**src/rtl/interpol_3_frac_search_if.sv**
```systemverilog
// ----------------------------------------------------------------------------
// interpol_3_frac_search_if
//
// Call/return channel between the fractional-lag search sequencer and the
// shared Interpol_3 unit.
//
//   interp_start   master -> slave  one-cycle start pulse for one interpolation
//   interp_x       master -> slave  address of x[0] in scratch memory
//   interp_frac    master -> slave  signed fraction, stable from pulse to done
//   interp_done    slave  -> master done indication (pulse or held level)
//   interp_result  slave  -> master signed Q15 result, valid while done is high
//
// Modports:
//   master  the search sequencer (drives start/x/frac)
//   slave   the Interpol_3 unit (drives done/result)
// ----------------------------------------------------------------------------
interface interpol_3_frac_search_if #(
    parameter int unsigned ADDR_W = 12,
    parameter int unsigned DATA_W = 16
);

    logic              interp_start;
    logic [ADDR_W-1:0] interp_x;
    logic [DATA_W-1:0] interp_frac;
    logic              interp_done;
    logic [DATA_W-1:0] interp_result;

    modport master (
        output interp_start,
        output interp_x,
        output interp_frac,
        input  interp_done,
        input  interp_result
    );

    modport slave (
        input  interp_start,
        input  interp_x,
        input  interp_frac,
        output interp_done,
        output interp_result
    );

endinterface

```
**src/rtl/interpol_3_frac_search.sv**
```systemverilog
// ----------------------------------------------------------------------------
// interpol_3_frac_search
//
// Walks a signed, inclusive range of fractional lags [frac_min, frac_max] at a
// fixed integer lag address, issuing one call to a shared Interpol_3 unit per
// fraction and keeping the largest signed result. Ties keep the lowest
// fraction. An empty range (frac_min > frac_max) finishes without any call and
// flags err, reporting best_frac = frac_min and best_val = most negative value.
//
// Ports:
//   clk            system clock, rising edge
//   reset          asynchronous reset, active low
//   start          one-cycle request, only sampled while idle
//   x_addr         x[0] address, latched on start and forwarded to Interpol_3
//   frac_min       signed first fraction, latched on start
//   frac_max       signed last fraction (inclusive), latched on start
//   busy           high from the cycle after an accepted start until done
//   done           one-cycle completion pulse (busy is already low)
//   err            with done: empty range, no Interpol_3 calls were made
//   best_frac      fraction with the maximum result (held after done)
//   best_val       maximum signed result (held after done)
//   interp         master side of the Interpol_3 call channel
// ----------------------------------------------------------------------------
module interpol_3_frac_search #(
    parameter int unsigned ADDR_W = 12,
    parameter int unsigned DATA_W = 16
) (
    input  logic                            clk,
    input  logic                            reset,
    input  logic                            start,
    input  logic [ADDR_W-1:0]               x_addr,
    input  logic [DATA_W-1:0]               frac_min,
    input  logic [DATA_W-1:0]               frac_max,
    output logic                            busy,
    output logic                            done,
    output logic                            err,
    output logic [DATA_W-1:0]               best_frac,
    output logic [DATA_W-1:0]               best_val,
    interpol_3_frac_search_if.master        interp
);

    // Most negative DATA_W value, reported as best_val for an empty range.
    localparam logic [DATA_W-1:0] MinVal = {1'b1, {(DATA_W-1){1'b0}}};
    localparam logic [DATA_W-1:0] One    = {{(DATA_W-1){1'b0}}, 1'b1};

    typedef enum logic [2:0] {
        StIdle,
        StCheck,
        StIssue,
        StWait,
        StCmp,
        StFin
    } state_e;

    state_e            state_q, state_d;

    logic [ADDR_W-1:0] x_q, x_d;             // x address for the whole search
    logic [DATA_W-1:0] fmax_q, fmax_d;       // last fraction (inclusive)
    logic [DATA_W-1:0] cur_q, cur_d;         // fraction currently being evaluated
    logic [DATA_W-1:0] res_q, res_d;         // accepted Interpol_3 result
    logic [DATA_W-1:0] best_frac_q, best_frac_d;
    logic [DATA_W-1:0] best_val_q, best_val_d;
    logic [DATA_W-1:0] ifrac_q, ifrac_d;     // fraction presented to Interpol_3
    logic              istart_q, istart_d;
    logic              first_q, first_d;     // no result compared yet
    logic              seen_low_q, seen_low_d;
    logic              done_q, done_d;
    logic              err_q, err_d;

    // ------------------------------------------------------------------------
    // State and datapath registers
    // ------------------------------------------------------------------------
    always_ff @(posedge clk or negedge reset) begin
        if (!reset) begin
            state_q     <= StIdle;
            x_q         <= '0;
            fmax_q      <= '0;
            cur_q       <= '0;
            res_q       <= '0;
            best_frac_q <= '0;
            best_val_q  <= '0;
            ifrac_q     <= '0;
            istart_q    <= 1'b0;
            first_q     <= 1'b0;
            seen_low_q  <= 1'b0;
            done_q      <= 1'b0;
            err_q       <= 1'b0;
        end else begin
            state_q     <= state_d;
            x_q         <= x_d;
            fmax_q      <= fmax_d;
            cur_q       <= cur_d;
            res_q       <= res_d;
            best_frac_q <= best_frac_d;
            best_val_q  <= best_val_d;
            ifrac_q     <= ifrac_d;
            istart_q    <= istart_d;
            first_q     <= first_d;
            seen_low_q  <= seen_low_d;
            done_q      <= done_d;
            err_q       <= err_d;
        end
    end

    // ------------------------------------------------------------------------
    // Next-state logic
    // ------------------------------------------------------------------------
    always_comb begin
        state_d     = state_q;
        x_d         = x_q;
        fmax_d      = fmax_q;
        cur_d       = cur_q;
        res_d       = res_q;
        best_frac_d = best_frac_q;
        best_val_d  = best_val_q;
        ifrac_d     = ifrac_q;
        istart_d    = 1'b0;
        first_d     = first_q;
        seen_low_d  = seen_low_q;
        done_d      = 1'b0;
        err_d       = err_q;

        case (state_q)
            StIdle: begin
                if (start) begin
                    x_d     = x_addr;
                    fmax_d  = frac_max;
                    cur_d   = frac_min;
                    first_d = 1'b1;
                    err_d   = 1'b0;
                    state_d = StCheck;
                end
            end

            StCheck: begin
                // cur still holds frac_min here.
                if ($signed(cur_q) > $signed(fmax_q)) begin
                    err_d       = 1'b1;
                    best_frac_d = cur_q;
                    best_val_d  = MinVal;
                    state_d     = StFin;
                end else begin
                    state_d = StIssue;
                end
            end

            StIssue: begin
                // Start and fraction are registered, so both appear together
                // in the first WAIT cycle.
                istart_d   = 1'b1;
                ifrac_d    = cur_q;
                seen_low_d = 1'b0;
                state_d    = StWait;
            end

            StWait: begin
                // A done level left high by the previous call must drop once
                // before a new done is believed.
                if (interp.interp_done && seen_low_q) begin
                    res_d   = interp.interp_result;
                    state_d = StCmp;
                end else if (!interp.interp_done) begin
                    seen_low_d = 1'b1;
                end
            end

            StCmp: begin
                // Strict compare: equal results keep the earlier fraction.
                if (first_q || ($signed(res_q) > $signed(best_val_q))) begin
                    best_val_d  = res_q;
                    best_frac_d = cur_q;
                end
                first_d = 1'b0;
                // Stop on equality so frac_max = max positive never wraps cur.
                if (cur_q == fmax_q) begin
                    state_d = StFin;
                end else begin
                    cur_d   = cur_q + One;
                    state_d = StIssue;
                end
            end

            StFin: begin
                done_d  = 1'b1;
                state_d = StIdle;
            end

            default: begin
                state_d = StIdle;
            end
        endcase
    end

    // ------------------------------------------------------------------------
    // Outputs
    // ------------------------------------------------------------------------
    // done_q rises as the FSM returns to idle, so busy is already low with it.
    assign busy      = (state_q != StIdle);
    assign done      = done_q;
    assign err       = err_q;
    assign best_frac = best_frac_q;
    assign best_val  = best_val_q;

    assign interp.interp_start = istart_q;
    assign interp.interp_x     = x_q;
    assign interp.interp_frac  = ifrac_q;

endmodule
```
**src/flat_wrapper.sv**
```systemverilog
// flat-port wrapper written by rule: the top's interface ports become plain ports
module interpol_3_frac_search_flat 
#(
    parameter int unsigned ADDR_W = 12,
    parameter int unsigned DATA_W = 16
)
  (clk, reset, start, x_addr, frac_min, frac_max, busy, done, err, best_frac, best_val, interp_interp_start, interp_interp_x, interp_interp_frac, interp_interp_done, interp_interp_result);
  interpol_3_frac_search_if #(.ADDR_W(ADDR_W), .DATA_W(DATA_W)) interp_i ();
  input  logic clk;
  input  logic reset;
  input  logic start;
  input  logic [ADDR_W-1:0] x_addr;
  input  logic [DATA_W-1:0] frac_min;
  input  logic [DATA_W-1:0] frac_max;
  output logic busy;
  output logic done;
  output logic err;
  output logic [DATA_W-1:0] best_frac;
  output logic [DATA_W-1:0] best_val;
  output wire logic [$bits(interp_i.interp_start)-1:0] interp_interp_start;
  output wire logic [$bits(interp_i.interp_x)-1:0] interp_interp_x;
  output wire logic [$bits(interp_i.interp_frac)-1:0] interp_interp_frac;
  input wire logic [$bits(interp_i.interp_done)-1:0] interp_interp_done;
  input wire logic [$bits(interp_i.interp_result)-1:0] interp_interp_result;
  assign interp_interp_start = interp_i.interp_start;
  assign interp_interp_x = interp_i.interp_x;
  assign interp_interp_frac = interp_i.interp_frac;
  assign interp_i.interp_done = interp_interp_done;
  assign interp_i.interp_result = interp_interp_result;
  interpol_3_frac_search #(.ADDR_W(ADDR_W), .DATA_W(DATA_W)) u_core (.clk(clk), .reset(reset), .start(start), .x_addr(x_addr), .frac_min(frac_min), .frac_max(frac_max), .busy(busy), .done(done), .err(err), .best_frac(best_frac), .best_val(best_val), .interp(interp_i));
endmodule
```
**config.mk**
```make
export PLATFORM = ihp-sg13g2
export DESIGN_NAME = interpol_3_frac_search_flat
export DESIGN_NICKNAME = d
export VERILOG_FILES = /design/src/rtl/interpol_3_frac_search_if.sv /design/src/rtl/interpol_3_frac_search.sv /design/src/flat_wrapper.sv
export SDC_FILE = /design/constraint.sdc
export NUM_CORES = 1
export LEC_CHECK = 0
export BUFFER_PORTS_ARGS = -buffer_cell sg13g2_buf_2
export CORE_ASPECT_RATIO = 0.6
export CORE_MARGIN = 22
export CORE_UTILIZATION = 40
export DETAILED_ROUTE_END_ITERATION = 8
export GPL_ROUTABILITY_DRIVEN = 0
export GPL_TIMING_DRIVEN = 0
export PLACE_DENSITY = 0.63
export SLEW_MARGIN = 20
export SYNTH_ARGS = -nofsm -noshare
export SYNTH_HDL_FRONTEND = slang
export SYNTH_SLANG_ARGS = --single-unit
```
**constraint.sdc**
```tcl
create_clock -name clk -period 3.7 [get_ports clk]
set_input_delay 0.74 -clock clk [delete_from_list [all_inputs] [get_ports clk]]
set_output_delay 0.74 -clock clk [all_outputs]
set_load 0.005 [all_outputs]
```
# Word level (Yosys, flattened, before mapping)
# Cells that the tools add are included.
# classes
add_sub_neg,1
order_cmp,2
n_eq_ne,13
n_mux,24
n_reduce_logical,16
# op_table
op,count
$mux 16,6
$pmux 16 s2,3
$gt 16x16->1,2
$add 16x1->16 const B,1
$eq 16x16->1,1
$pmux 3 s5,1
$mux 3,4
$reduce_and 3->1,4
$ne 2x2->1 const B,4
$reduce_and 2->1,4
$reduce_bool 2->1,4
$mux 1,7
$eq 3x2->1 const B,2
$eq 3x3->1 const B,2
$ne 2x1->1 const B,3
$pmux 1 s2,3
$eq 3x1->1 const B,1
$logic_not 3->1,1
$reduce_bool 3->1,1
$logic_and 1x1->1,1
$logic_or 1x1->1,1
# totals
regBits,116
input_bits,64
output_inout_bits,64
elab_cells,69

# Logic depth before layout (Yosys ltp)
# Gate-level depths: netlist (run 1).
# logic_depth
ltp_word,4
ltp_mapped,12
ltp_nobuf,8

# Worst setup path after synthesis (run 1)
# Ideal clock, no wire load.
# synth_path
path_type,register to register
from,register u_core.cur_q[13]
to,"register u_core.best_frac_q[10], in the netlist u_core.best_frac[10]"
setup_ns,0.122
t_arrival_ns,1.542
required_time_ns,3.578
path_slack_ns,2.036
stages_incl_launch_ff,13
path_buffers,4
period_less_slack_ns,1.664
path_cell_list,dfrbpq_1 -> buf_8 -> xor2_1 -> or3_1 -> nor4_2 -> nand3_1 -> a221oi_1 -> buf_4 -> a21oi_2 -> nor2_2 -> buf_8 -> buf_16 -> mux2_1
# synth_between
elab_chain_cells,3
# synth_lines
item,line,text
from (decl),interpol_3_frac_search.sv:59,"logic [DATA_W-1:0] cur_q, cur_d;"
from (signal assigned),interpol_3_frac_search.sv:92,cur_q <= cur_d;
$gt 16x16->1,interpol_3_frac_search.sv:137,if ($signed(cur_q) > $signed(fmax_q)) begin
$ne 2x1->1 (no source line),-,
$reduce_and 3->1 (no source line),-,
to (signal assigned),interpol_3_frac_search.sv:94,best_frac_q <= best_frac_d;
to (decl),interpol_3_frac_search.sv:61,"logic [DATA_W-1:0] best_frac_q, best_frac_d;"
# Every way passes these cells.
# A chain may end at the register's enable or synchronous reset.

# Worst setup path in the final report (run 1)
# layout_path
from,register u_core.cur_q[8]
to,"register u_core.best_frac_q[10], in the netlist u_core.best_frac[10]"
# Same word-level chain as after synthesis.

==> out/qor.yml, run 1 <==
run_status:
  status: "complete, but fails checks"
  violations: "fanout limit"
route:
  drc: 0
  wirelength_um: 25590
  routed-wl-metal4_um: 777
  highest_layer: "Metal5"
  drt-pass1-iter-count: 4
  wl_per_cell_um: 32.31
  routed_via_density: 6.091
  ant_nets: 0
  wl_metal2_um: 12010
  vias: 4824
  drt_iter0_drc: 219
  wl_metal3_um: 12730
floorplan:
  die-area_mm2: 0.04238
  fp-row-count: 32
  die_height_um: 168.5
  initial_utilization_pct: 41.20
  taps: 0
  design.portCount: 128
  die_w_um: 251.5
  core_area_mm2: 0.02508
critical_path:
  cp_slowest_stage_delay_ns: 0.23
  crit_path_end_kind: "register"
  crit_fanout: 8
  arrival_ns: 2.66
  cp_data_required_time_ns: 3.94
  critPathBufInv: 6
  r2r_end: "u_core.best_frac[10]"
  regToRegSetupSlack_ns: 1.28
  worstPathCellList: "buf_4 -> buf_1 -> nand2b_1 -> nand4_1 -> nor4_2 -> nand3_1 -> a221oi_1 -> buf_4 -> a21oi_2 -> nor2_2 -> buf_8 -> buf_16 -> buf_1 -> mux2_1"
  r2r-start: "u_core.cur_q[8]"
  worst_path_max_delay_cell: "buf_1"
  start_kind: "register"
  critPathTopFamily: "buffers and inverters"
  crit_type: "reg2reg"
  reg2regPathDepth: 14
logic_synthesis:
  yosysSeqAreaShare_pct: 54.99
  syn_inst: 558
  synth_comb_area_leader: "compound AO/OA/AOI/OAI gates"
  synth_mux_area_share_pct: 11.06
  syn_area_per_cell_um2: 18.52
  synth-compound-area-share_pct: 13.23
  ys_seq_elements: 116
  syn_area_mm2: 0.01033
  yosysWarnings: 1
  synth-xor-area-share_pct: 1.826
  synth_cell_types: 33
  synth_nets: 622
  yosys.area_share.simple_pct: 12.27
timing:
  min_period_ns: 2.425
  fmax_mhz: 412.4
  fin_crit_sh_pct: 65.54
  rsz0062_at_grt: "no"
  setup-violations-final: 0
  timing.final.max_slew_violations: 0
  fin_tns_setup_ns: 0
  tightest_slew_ns: 0.3075
  skew_ns: 0.01653
  drv_fanout: 1
  hold_viol_final: 0
  finalHoldWorstSlack_ns: 0.2900
  slew_headroom_pct: 87.74
finish:
  final_util_pct: 53.39
  final_nets: 846
  drive_gt1_share_pct: 25.25
  antennaDiodeCount: 0
  nFillCells: 1385
  area_delta_synth_final_pct: 29.56
run:
  maxCapViolations: 0
cts:
  post_cts.repair.setup_buffers: 0
  cts.sinks: 116
  clk_latency_ns: 0.37
  cts-root-buf: "buf_8"
  cts_resized: 0
  clkSlewWorstSetupHoldPaths_ns: 0.02
  cts_max_level: 5
  cts_buffer_depth: 3
  cts_hold_buf: 0
  cts_tree: "done"
  cts_buffers: 49
worst_hold_path:
  hold_path_depth: 2
  hold_class: "reg2reg"
  min_to: "u_core.seen_low_q"
  worstHoldStart: "u_core.seen_low_q"
place:
  io_buffers: 127
  hpwl_um: 20160
power:
  power.total_uw: 6421
  p_leak_uw: 0.8323
  power.density_mw_per_mm2: 479.5
  peakVddDrop_uv: 7024
global_routing:
  grt_usage_pct: 8.059
  grt_max_degree: 17
  grt_pass1_vias: 5250
  antenna_found_initial: 0
  grt_pass1_wl_um: 38450
  grt_overflow: 0
metrics by stage:
step / instance area, µm² / instances / setup slack (ns)
3_5_place_dp: 11820 / 731 / 1.300
5_1_grt: 13390 / 792 / 1.104
4_1_cts: 13390 / 792 / 1.276
3_3_place_gp: 11490 / 685 / 1.293
2_1_floorplan: 10330 / 558 / 2.036
6_report: 13390 / 792 / 1.275
power breakdown:
part           switching, µW  internal, µW
sequential               257          2560
clock                    507          1290
combinational            885           927
total                   1650          4770
placed cells by master, fill, tap and decap left out, drive strengths merged, types with 8 or more instances in the layout:
cell type,count
dfrbpq,116
nor2b,16
nand3,12
buf,270
inv,52
nand2b,28
a21oi,25
o21ai,86
and2,9
mux2,63
a22oi,15
a221oi,8
nand2,33
worst max path at each step:
stage                startpoint              endpoint  slack, ns  cells after the start
3_3_place_gp              reset   u_core.best_val[13]       1.29                      1
5_1_grt         u_core.cur_q[8]  u_core.best_frac[10]       1.10                     14
6_report        u_core.cur_q[8]  u_core.best_frac[10]       1.28                     14
4_1_cts         u_core.cur_q[8]  u_core.best_frac[10]       1.28                     14
2_1_floorplan  u_core.cur_q[13]  u_core.best_frac[10]       2.04                     12
3_5_place_dp    u_core.cur_q[8]   u_core.best_frac[9]       1.30                     14
layout make-up:
class | count | area [µm²] | share of cell area [%]
Clock inverter | 12 | 65.32 | 0.4878
Timing Repair Buffer | 173 | 1486 | 11.10
Sequential cell | 116 | 5683 | 42.44
Buffer | 48 | 466.3 | 3.482
Clock buffer | 49 | 1504 | 11.23
Inverter | 40 | 217.7 | 1.626
Multi-Input combinational cell | 354 | 3968 | 29.63
logic make-up (layout without fill, tap and decap cells):
group / Yosys count / in the layout
AO/OA/AOI/OAI: 140 / 140
multiplexers: 63 / 63
buffers and inverters: 88 / 322
XOR/XNOR: 13 / 13
flip-flops: 116 / 116
AND/OR/NAND/NOR: 138 / 138
cells in the mapped netlist:
master | n | share of area [%]
a21o_1 | 6 | 0.74
a21oi_1 | 24 | 2.1
a21oi_2 | 1 | 0.14
a221oi_1 | 8 | 1.1
a22oi_1 | 15 | 1.6
and2_1 | 9 | 0.79
and3_1 | 2 | 0.25
and3_2 | 4 | 0.49
and4_1 | 4 | 0.56
buf_1 | 31 | 2.2
buf_16 | 1 | 0.44
buf_2 | 10 | 0.88
buf_4 | 4 | 0.56
buf_8 | 2 | 0.46
dfrbpq_1 | 116 | 55
inv_1 | 40 | 2.1
mux2_1 | 63 | 11
nand2_1 | 33 | 2.3
nand2b_1 | 28 | 2.5
nand3_1 | 12 | 1.1
nand3b_1 | 1 | 0.12
nand4_1 | 7 | 0.74
nor2_1 | 5 | 0.35
nor2_2 | 1 | 0.11
nor2b_1 | 16 | 1.4
nor3_1 | 5 | 0.44
nor4_1 | 2 | 0.21
nor4_2 | 1 | 0.21
o21ai_1 | 86 | 7.5
or2_1 | 6 | 0.53
or3_1 | 2 | 0.25
xnor2_1 | 6 | 0.84
xor2_1 | 7 | 0.98
registers in the layout, summed over array words and instances, names as in the netlist, 3 cells and up:
signal and flops:
u_core.best_frac 16, u_core.best_val 16, u_core.cur_q 16, u_core.fmax_q 16
u_core.interp.interp_frac 16, u_core.res_q 16, u_core.interp.interp_x 12, u_core.state_q 3
tightest hold or removal path, cell delays in order, from the launching register on:
cell and delay (ns):
dfrbpq_1 0.17, a21oi_1 0.05, nor2_1 0.03
layer usage:
metal,vias up,GRT usage [%]
Metal1,2469,-
Metal2,2239,17.60
Metal3,111,14.67
Metal4,5,0.2385
Metal5,-,0
(Power assumes the default switching activity.)
==> inputs of run 2 (changes only) <==
Clock period 3.7 ns to 2.47 ns, I/O delays scaled along.
==> run 2 against run 1 <==
  * The run still ends with fanout limit unresolved
  * First-iteration DRC count grew 6.8%
  * Final area barely moved
  * Global-route usage stayed put
  * Register-to-register slack lost 1.1 ns
  * Critical endpoint unchanged
  * Largest power group unchanged
  * Highest routed layer unchanged
==> out/qor.yml, run 2 (same netlist as run 1, synthesis figures left out) <==
cts:
  clk_latency_ns: 0.37  # about the same
  cts_resized: 0  # unchanged
  cts_hold_buf: 0  # unchanged
  cts_buffer_depth: 3  # unchanged
  cts_buffers: 49  # unchanged
  post_cts.repair.setup_buffers: 0  # unchanged
  cts.sinks: 116  # unchanged
  clkSlewWorstSetupHoldPaths_ns: 0.02  # about the same
  cts-root-buf: "buf_8"
  cts_max_level: 5  # unchanged
  cts_tree: "done"
global_routing:
  antenna_found_initial: 0  # unchanged
  grt_use_metal2_pct: 17.60  # unchanged
  grt_max_degree: 17  # unchanged
  grt_pass1_vias: 5250  # unchanged
  use_metal4_pct: 0.2385  # unchanged
  grt_busiest_layer: "Metal2"
  grt_overflow: 0  # unchanged
  metal3_usage_pct: 14.67  # unchanged
  grt_usage_pct: 8.059  # unchanged
  grt_pass1_wl_um: 38450  # unchanged
run:
  maxCapViolations: 0  # unchanged
timing:
  timing.final.max_slew_violations: 0  # unchanged
  drv_fanout: 1  # unchanged
  tightest_slew_ns: 0.3048  # -0.002687 ns
  fmax_mhz: 437.5  # +6.1%
  skew_ns: 0.01375  # -0.002773 ns
  slew_headroom_pct: 87.84  # +0.11 points
  setup-violations-final: 0  # unchanged
  min_period_ns: 2.286  # -0.1391 ns
  fin_tns_setup_ns: 0  # unchanged
  hold_viol_final: 0  # unchanged
  finalHoldWorstSlack_ns: 0.2890  # -0.0009370 ns
  rsz0062_at_grt: "no"
  fin_crit_sh_pct: 92.55  # +27 points
route:
  drt-pass1-iter-count: 4  # unchanged
  drc: 0  # unchanged
  wl_per_cell_um: 32.24  # -0.23%
  routed_via_density: 6.076  # -0.25%
  wirelength_um: 25530  # -0.23%
  vias: 4812  # -0.25%
  ant_nets: 0  # unchanged
  drt_iter0_drc: 234  # +6.8%
place:
  placed_cells: 731  # unchanged
  hpwl_um: 20160  # unchanged
  io_buffers: 127  # unchanged
worst_hold_path:
  worstHoldStart: "interp_interp_result[10]"
  hold_class: "in2reg"
floorplan:
  die_w_um: 251.5  # unchanged
  initial_utilization_pct: 41.20  # unchanged
  design.portCount: 128  # unchanged
  core_area_mm2: 0.02508  # unchanged
  fp-row-count: 32  # unchanged
  die_height_um: 168.5  # unchanged
  taps: 0  # unchanged
  die-area_mm2: 0.04238  # unchanged
finish:
  final_cell_mix: "139 x buf_2, 116 x dfrbpq_1, 86 x o21ai_1"
  antennaDiodeCount: 0  # unchanged
  layout_commonest_cell: "buf_2"
  drive_gt1_share_pct: 25.51  # +0.25 points
  nFillCells: 1385  # unchanged
  final_nets: 846  # unchanged
  area_delta_synth_final_pct: 29.60  # about the same
  finalNonFillerCells: 792  # unchanged
critical_path:
  cp_data_required_time_ns: 2.71  # -1.23 ns
  r2r-start: "u_core.cur_q[11]"
  crit_fanout: 8  # unchanged
  start_kind: "register"
  crit_path_end_kind: "register"
  crit_path_start: "u_core.cur_q[11]"
  arrival_ns: 2.53  # -0.13 ns
  crit_type: "reg2reg"
  regToRegSetupSlack_ns: 0.18  # -1.09 ns
power:
  p_leak_uw: 0.8320  # about the same
  power.density_mw_per_mm2: 718.2  # +50%
  peakVddDrop_uv: 12430  # +77%
run_status:
  status: "complete, but fails checks"
  violations: "fanout limit"
-- run 2: changes by cell type in the layout (fill, tap and decap cells not counted) --
cell / previous run / this run
buf_2: 137 / 139
buf_1: 77 / 75
-- run 2: final cells by class --
cell class | instances | area [µm²] | area share, %
Timing Repair Buffer | 173 | 1490 | 11.12
Inverter | 40 | 217.7 | 1.626
Buffer | 48 | 466.3 | 3.481
Sequential cell | 116 | 5683 | 42.43
Clock inverter | 12 | 65.32 | 0.4877
Multi-Input combinational cell | 354 | 3968 | 29.63
Clock buffer | 49 | 1504 | 11.23
-- run 2: report_power, final --
group          switching (µW)  internal (µW)  total, µW
clock                     758           1930       2690
sequential                385           3830       4210
combinational            1330           1390       2720
total                    2470           7150       9620
-- run 2: through the flow --
step,total power [µW],setup slack (ns),util [%],cell area (µm²)
final,9620,0.1841,53.40,13390
after global routing,10090,0.05687,53.40,13390
after CTS,9662,0.04616,53.39,13390
after detailed placement,6943,0.07005,47.13,11820
after global placement,6763,0.3087,45.80,11490
after floorplan,5864,0.8060,-,10330
-- run 2: per-layer routing --
layer   routed length, µm  vias to the layer above  share of wire (%)
Metal1                  -                     2468                  -
Metal2              11980                     2235                 47
Metal3              12770                      107                 50
Metal4                761                        2                3.0
Metal5                 21                        -              0.082
-- run 2: worst max-delay path, stage by stage, from the launching register on --
cell      delay, ns
dfrbpq_1       0.17
buf_4          0.09
buf_1          0.18
xor2_1         0.13
or2_1          0.13
nor4_2         0.21
nand3_1        0.14
a221oi_1       0.17
buf_4          0.15
a21oi_2        0.16
nor2_2         0.10
buf_8          0.11
buf_16         0.07
buf_2          0.15
mux2_1         0.19
-- run 2: final timing paths --
kind	to	depth (start not counted)
setup / recovery	u_core.best_frac[10]	14
hold / removal	u_core.res_q[10]	3
setup reg to reg	u_core.best_frac[10]	14
hold reg to reg	u_core.seen_low_q	2
max in group asynchronous	u_core.best_val[15]	5
min in group asynchronous	u_core.state_q[1]	3
==> inputs of run 3 (changes only) <==
Settings changed: CORE_UTILIZATION 40 to 55, PLACE_DENSITY 0.63 to 0.83.
==> run 3 against run 2 <==
  * The run still ends with fanout limit unresolved
  * Highest routed layer unchanged
  * Critical endpoint is now u_core.best_frac[12]
  * Sequential power about the same
  * Critical path depth unchanged
  * Largest cell class unchanged
  * Flip-flop and latch count unchanged
  * Wire length down 3.3%
==> out/qor.yml, run 3 (same netlist as run 1, synthesis figures left out) <==
cts:
  clkSlewWorstSetupHoldPaths_ns: 0.02  # about the same
  post_cts.repair.setup_buffers: 0  # unchanged
  cts.sinks: 116  # unchanged
  cts_buffer_depth: 3  # unchanged
  cts_hold_buf: 0  # unchanged
  clk_latency_ns: 0.37  # about the same
  cts_tree: "done"
  cts-root-buf: "buf_8"
  cts_buffers: 49  # unchanged
  cts_resized: 0  # unchanged
  cts_max_level: 5  # unchanged
timing:
  fin_tns_setup_ns: 0  # unchanged
  hold_viol_final: 0  # unchanged
  rsz0062_at_grt: "no"
  slew_headroom_pct: 88.63  # +0.79 points
  tightest_slew_ns: 0.2850  # -0.01981 ns
  fmax_mhz: 436.0  # -0.33%
  fin_crit_sh_pct: 92.85  # +0.31 points
  drv_fanout: 1  # unchanged
  setup_ws_ns: 0.1765  # -0.007560 ns
  setup-violations-final: 0  # unchanged
  finalHoldWorstSlack_ns: 0.2911  # +0.002080 ns
  skew_ns: 0.008700  # -0.005052 ns
  timing.final.max_slew_violations: 0  # unchanged
  min_period_ns: 2.293  # +0.007560 ns
place:
  post-place-ws_ns: 0.1338  # +0.06374 ns
  io_buffers: 127  # unchanged
  hpwl_um: 19080  # -5.4%
finish:
  area_delta_synth_final_pct: 29.65  # about the same
  final_nets: 847  # +0.12%
  layout_commonest_cell: "buf_2"
  final_cell_mix: "138 x buf_2, 116 x dfrbpq_1, 86 x o21ai_1"
  drive_gt1_share_pct: 25.35  # -0.16 points
  antennaDiodeCount: 0  # unchanged
floorplan:
  initial_utilization_pct: 57.33  # +16 points
  core_area_mm2: 0.01803  # -28%
  die_w_um: 221.0  # -12%
  die_height_um: 150.2  # -11%
  taps: 0  # unchanged
  design.portCount: 128  # unchanged
  die-area_mm2: 0.03318  # -22%
  fp-row-count: 27  # -16%
route:
  wirelength_um: 24680  # -3.3%
  wl_metal2_um: 11730  # -2.1%
  ant_nets: 0  # unchanged
  vias: 5021  # +4.3%
  routed_via_density: 6.332  # +4.2%
  wl_metal3_um: 11950  # -6.4%
  drt-pass1-iter-count: 5  # +1
  drt_iter0_drc: 297  # +27%
  wl_per_cell_um: 31.12  # -3.5%
  drc: 0  # unchanged
  routed-wl-metal4_um: 958  # +26%
global_routing:
  grt_max_degree: 17  # unchanged
  grt_pass1_vias: 5103  # -2.8%
  grt_pass1_wl_um: 36860  # -4.1%
  antenna_found_initial: 0  # unchanged
  grt_overflow: 0  # unchanged
  grt_usage_pct: 9.965  # +1.9 points
power:
  peakVddDrop_uv: 11590  # -6.7%
  power.density_mw_per_mm2: 720.0  # +0.25%
  p_leak_uw: 0.4076  # -51%
critical_path:
  start_kind: "register"
  crit_fanout: 8  # unchanged
  arrival_ns: 2.53  # about the same
  crit_path_end_kind: "register"
  crit_type: "reg2reg"
  cp_data_required_time_ns: 2.71  # about the same
worst_hold_path:
  hold_class: "reg2reg"
run:
  maxCapViolations: 0  # unchanged
run_status:
  status: "complete, but fails checks"
  violations: "fanout limit"
## run 3: cell count changes in the layout (fill, tap and decap cells not counted)
cell   before  now
buf_1      75   77
buf_2     139  138
## run 3: area by class of cell
cell class | count | area, µm²
clock inverter | 12 | 65.32
inverter | 40 | 217.7
multi-input combinational | 354 | 3968
clock buffer | 49 | 1504
buffer | 48 | 466.3
timing repair buffer | 174 | 1495
sequential | 116 | 5683
fill | 748 | 4629
## run 3: worst paths after layout
kind / startpoint / endpoint / slack [ns] / depth (start not counted)
setup / recovery: u_core.cur_q[8] / u_core.best_frac[12] / 0.18 / 14
hold / removal: u_core.seen_low_q / u_core.seen_low_q / 0.29 / 2
setup reg to reg: u_core.cur_q[8] / u_core.best_frac[12] / 0.18 / 14
hold reg to reg: u_core.seen_low_q / u_core.seen_low_q / 0.29 / 2
max in group asynchronous: reset / u_core.interp.interp_x[1] / 1.39 / 5
min in group asynchronous: reset / u_core.interp.interp_frac[12] / 0.65 / 3
## run 3: critical path, cell delays in order, from the launching register on
cell      delay, ns
dfrbpq_1       0.17
buf_4          0.09
buf_1          0.20
nand2b_1       0.14
nand4_1        0.13
nor4_2         0.22
nand3_1        0.12
a221oi_1       0.17
buf_4          0.15
a21oi_2        0.16
nor2_2         0.10
buf_8          0.11
buf_16         0.07
buf_2          0.14
mux2_1         0.19
## run 3: per-stage QoR
stage	area, µm²	power, µW	utilization [%]	std cells
after CTS	13400	9652	74.32	793
after detailed placement	11830	6926	65.61	732
after global routing	13400	10060	74.33	793
after floorplan	10330	5864	-	558
after global placement	11490	6703	63.72	685
final	13400	9648	74.33	793
## run 3: power by group
group          switching [µW]  internal, µW
sequential                396          3830
clock                     756          1930
combinational            1350          1390
## run 3: metal layers
metal,vias up,track usage (%),share of wire [%]
Metal1,2480,-,-
Metal2,2325,23.04,48
Metal3,211,17.19,48
Metal4,5,0.3577,3.9
Metal5,-,0,0.17
